==> config.mk <==
export PLATFORM = ihp-sg13g2
export DESIGN_NAME = inport_unit
export DESIGN_NICKNAME = d
export VERILOG_FILES = /design/src/rtl/inport_unit.sv
export SDC_FILE = /design/constraint.sdc
export NUM_CORES = 1
export LEC_CHECK = 0
export ABC_AREA = 1
export BUFFER_PORTS_ARGS = -buffer_cell sg13g2_buf_4
export CAP_MARGIN = 20
export CORE_MARGIN = 24
export CORE_UTILIZATION = 45
export DETAILED_ROUTE_END_ITERATION = 10
export SYNTH_ARGS = -nofsm -noshare
export SYNTH_HDL_FRONTEND = slang
export SYNTH_SLANG_ARGS = --single-unit
==> constraint.sdc <==
create_clock -name Clock -period 1.1 [get_ports Clock]
set_clock_uncertainty 0.1 [all_clocks]
set_input_delay 0.165 -clock Clock [delete_from_list [all_inputs] [get_ports Clock]]
set_output_delay 0.165 -clock Clock [all_outputs]
set_load 0.02 [all_outputs]
==> src/rtl/inport_unit.sv <==
// inport_unit: input-port front end of the CPU datapath.
// A device pushes words through a valid/ready handshake into a small FIFO.
// The FIFO head is presented on BusMuxInInport. Each rising edge of the
// INPORTout level consumes one word.
// Optional feature macro: INPORT_OVERFLOW_EN adds the sticky overflow flag
// inport_ovf and the saturating drop counter inport_drop_cnt.
module inport_unit #(
    parameter int WIDTH = 32,
    parameter int DEPTH = 4,
    parameter int CNTW  = 3
) (
    input  logic             Clock,
    input  logic             Reset_n,
    input  logic [WIDTH-1:0] dev_data,
    input  logic             dev_valid,
    output logic             dev_ready,
    input  logic             INPORTout,
    output logic [WIDTH-1:0] BusMuxInInport,
    output logic [CNTW-1:0]  inport_count,
`ifdef INPORT_OVERFLOW_EN
    output logic             inport_ovf,
    output logic [7:0]       inport_drop_cnt,
`endif
    output logic             inport_empty
);

    localparam int PTRW = $clog2(DEPTH);

    logic [WIDTH-1:0] mem_q [DEPTH];
    logic [WIDTH-1:0] mem_d [DEPTH];
    logic [PTRW-1:0]  rd_ptr_q, rd_ptr_d;
    logic [PTRW-1:0]  wr_ptr_q, wr_ptr_d;
    logic [CNTW-1:0]  count_q, count_d;
    logic [WIDTH-1:0] last_word_q, last_word_d;
    logic             inport_q, inport_d;

    logic full;
    logic empty;
    logic push;
    logic pop_req;
    logic pop;

    // Status and handshake decode; full/empty come from the registered count only.
    always_comb begin
        full      = (count_q == CNTW'(DEPTH));
        empty     = (count_q == '0);
        dev_ready = !full;
        push      = dev_valid && !full && Reset_n;
        pop_req   = INPORTout && !inport_q;
        pop       = pop_req && !empty && Reset_n;
    end

    // Bus output: head entry while words are held, otherwise the last consumed word.
    always_comb begin
        BusMuxInInport = empty ? last_word_q : mem_q[rd_ptr_q];
        inport_count   = count_q;
        inport_empty   = empty;
    end

    // Storage write on push.
    always_comb begin
        mem_d = mem_q;
        if (push) begin
            mem_d[wr_ptr_q] = dev_data;
        end
    end

    // Next-state for pointers, occupancy, last_word and the INPORTout delay.
    always_comb begin
        rd_ptr_d    = rd_ptr_q;
        wr_ptr_d    = wr_ptr_q;
        count_d     = count_q;
        last_word_d = last_word_q;
        inport_d    = INPORTout;
        if (push) begin
            wr_ptr_d = wr_ptr_q + PTRW'(1);
        end
        if (pop) begin
            last_word_d = mem_q[rd_ptr_q];
            rd_ptr_d    = rd_ptr_q + PTRW'(1);
        end
        unique case ({push, pop})
            2'b10:   count_d = count_q + CNTW'(1);
            2'b01:   count_d = count_q - CNTW'(1);
            default: count_d = count_q;
        endcase
    end

    // Storage array; contents need no reset since count gates visibility.
    always_ff @(posedge Clock) begin
        mem_q <= mem_d;
    end

    // Control registers with synchronous active-low reset.
    always_ff @(posedge Clock) begin
        if (!Reset_n) begin
            rd_ptr_q    <= '0;
            wr_ptr_q    <= '0;
            count_q     <= '0;
            last_word_q <= '0;
            inport_q    <= 1'b0;
        end else begin
            rd_ptr_q    <= rd_ptr_d;
            wr_ptr_q    <= wr_ptr_d;
            count_q     <= count_d;
            last_word_q <= last_word_d;
            inport_q    <= inport_d;
        end
    end

`ifdef INPORT_OVERFLOW_EN
    logic       ovf_q, ovf_d;
    logic [7:0] drop_cnt_q, drop_cnt_d;

    // Overflow tracking: a word offered while full is counted as dropped.
    always_comb begin
        ovf_d      = ovf_q;
        drop_cnt_d = drop_cnt_q;
        if (dev_valid && full) begin
            ovf_d = 1'b1;
            if (drop_cnt_q != '1) begin
                drop_cnt_d = drop_cnt_q + 8'd1;
            end
        end
    end

    // Overflow registers, cleared only by reset.
    always_ff @(posedge Clock) begin
        if (!Reset_n) begin
            ovf_q      <= 1'b0;
            drop_cnt_q <= '0;
        end else begin
            ovf_q      <= ovf_d;
            drop_cnt_q <= drop_cnt_d;
        end
    end

    // Expose overflow state.
    always_comb begin
        inport_ovf      = ovf_q;
        inport_drop_cnt = drop_cnt_q;
    end
`endif

endmodule

# == After elaboration in Yosys (flattened, before gate mapping) ==
# Index checks and enable logic that the tools add are counted.
# totals
inputBits,36
memories,0
output_inout_bits,37
wordCells,40
ramBits,0
mem_bits_ro,0
register_bits,168
latch_bits,0
# op_classes
eq_ne,3
multipliers,0
bitwise_logic,2
shifts,0
magnitude_cmp,3
n_addsub,4
reduce_logical,11
n_mux,8
div,0
# ops
op,count
$bwmux W128,1
$mux W32,4
$bmux W32 S2,1
$demux W32 S2,1
$ge A3 B3 Y1 const B,2
$logic_and A1 B1 Y1,6
$not A2 Y3,2
$pmux W3 S2,1
$add A2 B1 Y2 const B,2
$add A3 B1 Y3 const B,1
$eq A3 B3 Y1 const B,1
$logic_not A1 Y1,3
$logic_not A3 Y1,1
$lt A3 B1 Y1 const B,1
$sub A3 B1 Y3 const B,1
$eq A2 B1 Y1 const B,1
$eq A2 B2 Y1 const B,1
$reduce_bool A2 Y1,1

# == Longest topological paths before layout ==
# Gate-level depths: netlist of run 1.
# logic_depth
ltp_word,6
depth_mapped,9
ltp_nobuf,7

# == Worst setup path before layout of run 1 ==
# No wires, ideal clock.
# synth_path
path_type,flip-flop to flip-flop
startpoint,reg count_q[2] (netlist: inport_count[2])
endpoint,reg last_word_q[13]
path_slack_ns,-0.119
synth_period_minus_slack_ns,1.219
t_required_ns,0.877
t_arrival_ns,0.995
setup_time_ns,0.123
n_path_buf,2
stages_incl_launch_ff,7
cell_sequence,dfrbpq_1 nor3_1 nor2_2 buf_4 buf_8 o21ai_1 a21oi_1
# synth_via
elab_chain_len,4
# synth_lines
element,line,source
start: declaration,33,"logic [CNTW-1:0] count_q, count_d;"
start signal: assignment,105,count_q <= count_d;
$logic_not A3 Y1,46,empty = (count_q == '0);
via inport_empty,24,output logic inport_empty
$logic_not A1 Y1,50,pop = pop_req && !empty && Reset_n;
$logic_and A1 B1 Y1 (2 in series),50,
end signal: assignment,106,last_word_q <= last_word_d;
end: declaration,34,"logic [WIDTH-1:0] last_word_q, last_word_d;"
# The timed path passes the listed nets, and every way through them passes these cells.
# A chain may end at the register's enable or synchronous reset.

# == Worst setup path in the final report of run 1 ==
# layout_path
startpoint,reg rd_ptr_q[0]
endpoint,out BusMuxInInport[29]
# layout_via
elab_chain_len,5
# layout_lines
element,line,source
start: declaration,31,"logic [PTRW-1:0] rd_ptr_q, rd_ptr_d;"
start signal: assignment,103,rd_ptr_q <= rd_ptr_d;
$not A2 Y3 (implied by the code),55,BusMuxInInport = empty ? last_word_q : mem_q[rd_ptr_q];
$bmux W32 S2,55,
$mux W32 (implied by the code) (2 in series),55,
$mux W32,55,
end: declaration,18,"output logic [WIDTH-1:0] BusMuxInInport,"
# No other way between the ends. The select of a mux whose other input is x is not followed.

==> results.toml, run 1 <==
[die]
ios = 73
die_area_mm2 = 0.0526
die_h_um = 229
tapcell.inserted = 0
die_width_um = 229
start_util_pct = 46.0
floorplan.core_area_mm2 = 0.0322
std_cell_rows = 47

[global_routing]
largest_net_degree_at_the_start_of_global_routing = 17
grt_pass1_vias = 7765
gr-total-overflow = 0
grt_use_total_pct = 8.11
first_pass_grt_wire_length_mm = 50.1
antenna_found_initial = 0

[timing]
finalWorstPathRequiredPeriod_ns = 1.56
final-max-slew-violation-count = 0
timing_hold_violations_final = 0
min_period_over_period_pct = 141
rsz_0062_raised_after_global_routing = "true"
timing_worst_slew_pin_value_ns = 0.207
setup_viol_count_final = 199
number_of_max_fanout_violations_in_the_final_report = 1
holdWs_ns = 0.00804
maxSlewHeadroom_pct = 91.8
setup_ws_ns = -0.455
timing.fmax_mhz = 643

[logic_synthesis]
netlist_area_mm2 = 0.0148
synth_sequential_area_ratio_pct = 55.5
ys_ff_latch = 168
synthDominantAreaCellType = "dfrbpq_1"
synthTopCellsByArea = "dfrbpq_1 56%, o21ai_1 14%, nand2_1 8.4%, a21oi_1 8.1%, buf_8 4.5%"
syn_area_per_cell_um2 = 15.9
synthDistinctLibCells = 19
postSynthCellCount = 932
synth_top_cell_area_share_pct = 55.5
yosys_warnings = 1

[layout]
num_antenna_cells = 0
area_delta_synth_final_pct = 66.2
finish.net_count = 1468
flip_flop_and_latch_area_mm2 = 0.00824
layout.filler_cells = 1220
drive_above_1_share_pct = 31.9
finish.utilization_pct = 76.4
instances_no_fill = 1440
multi_input_area_mm2 = 0.00573

[clocking]
cts_num_sinks = 168
tritoncts.num_buffers = 49
cts_root_buffer = "buf_8"
cts_htree_levels = 5
cts.reportedPaths.clkPinSlew_ns = 0.03
cts_buffer_depth = 3
worstSkewPairLatency_ns = 0.37
tritoncts_clock_tree = "done"

[placement]
port_buffers = 72
post-place-cells = 1282
post-dp-hpwl_mm = 21.7
gp_routability_congestion = 0.471

[run]
max_cap_violations = 0

[routing]
drt_pass1_iterations = 5
initialDrtViolationCount = 399
detail_route.drc_violations = 0
antenna_left = 0
vias_post_dr = 7783
routed_wirelength_mm = 34.1
routedWlPerCell_um = 23.7
mean_number_of_vias_per_cell = 5.40

[outcome]
run_status = "finished with violations"
failed_checks = "fanout limit, setup timing"

[worst_hold_path]
min_path_type = "input port to flop"

[critical_path]
cp.arrival_ns = 1.29
crit_type = "flop to output port"
end_kind = "output port"
cp-start-kind = "flop"
timing.critical_path.fanout_max = 8
data_required_time_at_the_worst_endpoint_ns = 0.83

[pwr]
ir_drop_v = 0.00953
powerDensity_mw_per_mm2 = 916
power.leakage_uw = 0.776
[placed cells by master (no fill, tap or decap), drive strengths merged]
master,n
buf,365
o21ai,226
nand2,177
tiehi,168
dfrbpq,168
a21oi,133
inv,114
nor2,39
dlygate4sd3,36
nand3,7
nor3,4
nand2b,1
xnor2,1
nor2b,1
[final timing paths]
check	from	endpoint	slack, ns	cells past startpoint
worst max register to register	rd_ptr_q[0]$_SDFFE_PN0P_	last_word_q[31]$_SDFFE_PN0P_	-0.43	14
worst min register to register	mem_q[108]$_DFFE_PP_	mem_q[108]$_DFFE_PP_	0.18	2
worst min-delay path	Reset_n	rd_ptr_q[1]$_SDFFE_PN0P_	0.008	4
worst max-delay path	rd_ptr_q[0]$_SDFFE_PN0P_	BusMuxInInport[29]	-0.46	7
[report_power, final]
part           switching (µW)  internal, µW
combinational            2700          3350
clock                    2050          4350
sequential                429          9670
total                    5180         17400
[kinds of logic after synthesis]
family          after synthesis  share of synthesized area (%)
simple gates                229                           11.6
buf+inv                     174                           10.7
other cells                   1                         0.0490
xor+xnor                      1                         0.0980
flops                       168                           55.5
compound gates              359                           22.0
[metrics by stage]
step,setup TNS [ns],total power [µW],area [µm²],setup WS [ns]
2_1_floorplan,-0.839,12000,16100,-0.0311
3_3_place_gp,-12.46,13900,18400,-0.121
3_5_place_dp,-14.90,14000,18400,-0.215
4_1_cts,-24.17,21800,23300,-0.423
5_1_grt,-44.44,23400,24600,-0.527
6_report,-29.67,22600,24600,-0.455
[synthesized netlist by cell type]
cell type	number
nand3_1	7
nand2_1	172
nor2_2	3
buf_8	28
buf_4	5
nor2b_1	1
buf_1	22
buf_2	13
nand2_2	5
nor3_1	4
xnor2_1	1
a21oi_1	132
nand2b_1	1
dfrbpq_1	168
o21ai_1	226
tiehi	1
a21oi_2	1
inv_1	106
nor2_1	36
[final cells by class]
class,count,share of cell area [%]
Inverter,106,2.37
Clock buffer,51,6.17
Multi-Input combinational cell,589,23.3
Clock inverter,8,0.177
Sequential cell,168,33.5
Timing Repair Buffer,350,29.6
Tie cell,168,4.95
[state kept, by name, summed over array words and instances, names as in the netlist]
name          flops
inport_count      3
inport_q          1
last_word_q      32
mem_q           128
rd_ptr_q          2
wr_ptr_q          2
[critical path, cell delays in order, from the launching register on]
cell and delay, ns:
dfrbpq_2 0.20, buf_16 0.09, buf_1 0.08, buf_8 0.08, o21ai_1 0.17, nand2_2 0.11
a21oi_2 0.10, buf_8 0.09
[metal layers]
| layer | routed length (µm) | GRT usage [%] | vias to the layer above |
|---|---|---|---|
| Metal1 | - | - | 4055 |
| Metal2 | 19600 | 21.2 | 3562 |
| Metal3 | 13500 | 12.2 | 166 |
| Metal4 | 1050 | 0.0336 | 0 |
| Metal5 | 0 | 0 | - |
[what timing repair did]
action,CTS,global route
setup endpoints to repair,160,202
hold endpoints to repair,132,0
hold buffers,36,0
setup buffers,49,31
pin swaps,78,73
gates resized for setup,287,137
No activity file was read; power rests on OpenSTA's default activity.
==> inputs of run 2 (changes only) <==
--- a/config.mk
+++ b/config.mk
@@ -5,12 +5,12 @@
 export SDC_FILE = /design/constraint.sdc
 export NUM_CORES = 1
 export LEC_CHECK = 0
-export ABC_AREA = 1
 export BUFFER_PORTS_ARGS = -buffer_cell sg13g2_buf_4
 export CAP_MARGIN = 20
 export CORE_MARGIN = 24
 export CORE_UTILIZATION = 45
 export DETAILED_ROUTE_END_ITERATION = 10
+export PLACE_DENSITY = 0.65
 export SYNTH_ARGS = -nofsm -noshare
 export SYNTH_HDL_FRONTEND = slang
 export SYNTH_SLANG_ARGS = --single-unit
==> constraint.sdc (replaced) <==
create_clock -name Clock -period 1.8 [get_ports Clock]
set_clock_uncertainty 0.1 [all_clocks]
set_input_delay 0.27 -clock Clock [delete_from_list [all_inputs] [get_ports Clock]]
set_output_delay 0.27 -clock Clock [all_outputs]
set_load 0.02 [all_outputs]
==> run 2 against run 1 <==
Against the previous run:
- design area shrank 26%
- cell count is 40% lower
- the flow finishes with violations (fanout limit)
- critical path depth is 3 lower
- clock power is 40% lower
- non-clock buffer count down 181
- via count shrank 40%
- global-route usage shrank 1.5 points
- area after synthesis is 6.8% lower
- sequential power shrank 38%
- clock-buffer cell count fell by 2
- highest routed layer unchanged
- critical path type unchanged
- synthesized cell count is 46% lower
==> results.toml, run 2 <==
[critical_path]
worstReg2RegStart = "inport_count[0]$_SDFFE_PN0P_"
r2r_slack_ns = 0.14
cp.arrival_ns = 1.36
end_kind = "output port"
worst_r2r_endpoint = "mem_q[109]$_DFFE_PP_"
cp-start-kind = "flop"
timing.critical_path.fanout_max = 7
reg2reg_depth = 5
crit_type = "flop to output port"
data_required_time_at_the_worst_endpoint_ns = 1.43

[routing]
detailroute.wirelength.metal3_mm = 10.8
initialDrtViolationCount = 124
mean_number_of_vias_per_cell = 5.44
vias_post_dr = 4694
routed_wirelength_mm = 24.1
antenna_left = 0
routedWlPerCell_um = 27.9
wl_metal2_mm = 13.2
detail_route.drc_violations = 0
metal4RoutedLength_um = 140
drt_pass1_iterations = 4

[timing]
finalWorstPathRequiredPeriod_ns = 1.73
setup_total_negative_slack_ns = 0
timing.fmax_mhz = 578
min_period_over_period_pct = 96.1
number_of_max_fanout_violations_in_the_final_report = 1
setup_viol_count_final = 0
maxSlewHeadroom_pct = 84.5
final-max-slew-violation-count = 0
timing_hold_violations_final = 0
rsz_0062_raised_after_global_routing = "true"
timing_worst_slew_pin_value_ns = 0.388

[logic_synthesis]
ys_ff_latch = 168
synth_commonest_cells = "168 x dfrbpq_1, 158 x mux2_1, 37 x inv_1"
dominantRegCellSynth = "dfrbpq_1"
synth_xor_xnor_area_share_pct = 0.526
syn_area_per_cell_um2 = 27.2
synthMostInstantiatedCell = "dfrbpq_1"
synthDistinctLibCells = 32
synth_top_cell_area_share_pct = 59.6
synthDominantAreaCellType = "dfrbpq_1"
netlist_area_mm2 = 0.0138
synth_compound_gate_area_share_pct = 3.24
synth_simple_gate_area_share_pct = 1.93
yosys_warnings = 1
synth_comb_area_leader = "multiplexers"
synth_sequential_area_ratio_pct = 59.6
synthMuxAreaShare_pct = 29.9
postSynthCellCount = 507
synthTopCellsByArea = "dfrbpq_1 60%, mux2_1 21%, mux4_1 8.8%, a22oi_1 2.5%, inv_1 1.5%"

[placement]
port_buffers = 72
post-dp-hpwl_mm = 18.0
post-place-cells = 767
gp_routability_congestion = 0.489
placement.cell_area_mm2 = 0.0161

[worst_hold_path]
hold-path-cell-count = 3
min_path_type = "input port to flop"
hold_path_end = "inport_count[2]$_SDFFE_PN0P_"
holdCritStartpoint = "dev_valid"

[global_routing]
first_pass_grt_wire_length_mm = 37.2
grt_use_total_pct = 6.65
antenna_found_initial = 0
busiest_layer = "Metal2"
grt.metal3_usage_pct = 10.9
use_metal2_pct = 16.2
grt.metal4_usage_pct = 0
largest_net_degree_at_the_start_of_global_routing = 17
grt_pass1_vias = 5323
gr-total-overflow = 0

[die]
die_width_um = 223
floorplan.core_area_mm2 = 0.0297
die_area_mm2 = 0.0498
start_util_pct = 46.5
std_cell_rows = 45
tapcell.inserted = 0
die_h_um = 223
ios = 73

[layout]
area_delta_synth_final_pct = 32.5
layout.filler_cells = 1392
largest_register_ff_count = 128
drive_above_1_share_pct = 18.3
largest-register = "mem_q"
num_antenna_cells = 0
instances_no_fill = 863
layout_common_cells = "168 x tiehi, 166 x dfrbpq_1, 158 x mux2_1"
layout_commonest_cell = "tiehi"
stdcell_area_mm2 = 0.0183
finish.utilization_pct = 61.6
finish.net_count = 893

[clocking]
cts_htree_levels = 5
cts_root_buffer = "buf_8"
cts.reportedPaths.clkPinSlew_ns = 0.02
tritoncts_clock_tree = "done"
cts_buffer_depth = 3
cts_num_sinks = 168
tritoncts.num_buffers = 49
worstSkewPairLatency_ns = 0.37

[outcome]
run_status = "finished with violations"
failed_checks = "fanout limit"

[pwr]
ir_drop_v = 0.00526
powerDensity_mw_per_mm2 = 633
power.leakage_uw = 0.866

[run]
max_cap_violations = 0
run 2: layout make-up:
| class | instances | area (µm²) | share of cell area (%) |
|---|---|---|---|
| Clock inverter | 8 | 43.5 | 0.238 |
| Tie cell | 168 | 1220 | 6.66 |
| Sequential cell | 168 | 8230 | 45.0 |
| Timing Repair Buffer | 169 | 2170 | 11.9 |
| Clock buffer | 49 | 1500 | 8.22 |
| Multi-Input combinational cell | 263 | 4910 | 26.8 |
| Inverter | 38 | 212 | 1.16 |
run 2: metrics by stage:
stage / total power [µW] / worst slack [ns] / hold slack, ns
6_report: 11600 / 0.0706 / 0.0185
5_1_grt: 12000 / -0.0336 / 0.000170
4_1_cts: 11700 / 0.0154 / 0.0000389
3_5_place_dp: 7720 / 0.145 / 0.194
3_3_place_gp: 7660 / 0.201 / 0.188
2_1_floorplan: 7170 / 0.407 / 0.178
run 2: worst max-delay path by stage:
stage	from	end	slack, ns	cells past startpoint
global placement	inport_count[0]$_SDFFE_PN0P_	mem_q[110]$_DFFE_PP_	0.20	5
CTS	rd_ptr_q[0]$_SDFFE_PN0P_	BusMuxInInport[22]	0.02	4
finish	rd_ptr_q[0]$_SDFFE_PN0P_	BusMuxInInport[7]	0.07	4
detailed placement	inport_count[0]$_SDFFE_PN0P_	mem_q[110]$_DFFE_PP_	0.15	5
floorplan	inport_count[0]$_SDFFE_PN0P_	mem_q[33]$_DFFE_PP_	0.41	6
global route	rd_ptr_q[0]$_SDFFE_PN0P_	BusMuxInInport[22]	-0.03	4
run 2: critical path, stage by stage (launching register included):
cell and delay [ns]:
dfrbpq_2 0.25, buf_2 0.21, mux4_1 0.30, mux2_1 0.14, buf_4 0.09
run 2: cells by family after synthesis:
logic type             Yosys count
multiplexers                   192
AO/OA/AOI/OAI                   42
AND/OR/NAND/NOR                 24
XOR/XNOR                         5
flip-flops                     168
other                            1
buffers and inverters           75
run 2: power by group:
group | internal, µW | total [µW] | switching [µW]
logic | 909 | 1490 | 585
registers | 5990 | 6230 | 244
clock network | 2650 | 3870 | 1220
run 2: repair_timing:
| item | CTS | global route |
|---|---|---|
| hold buffers | 35 | 0 |
| pin swaps | 1 | 0 |
| setup buffers | 3 | 1 |
| gates resized for setup | 6 | 1 |
| setup endpoints to repair | 32 | 16 |
| endpoints found under the hold margin | 108 | 0 |
| gates cloned | 0 | 0 |
run 2: per-layer routing:
| layer | vias to the layer above | share of wire, % |
|---|---|---|
| Metal5 | - | 0 |
| Metal4 | 0 | 0.58 |
| Metal3 | 31 | 45 |
| Metal2 | 2113 | 55 |
| Metal1 | 2550 | - |
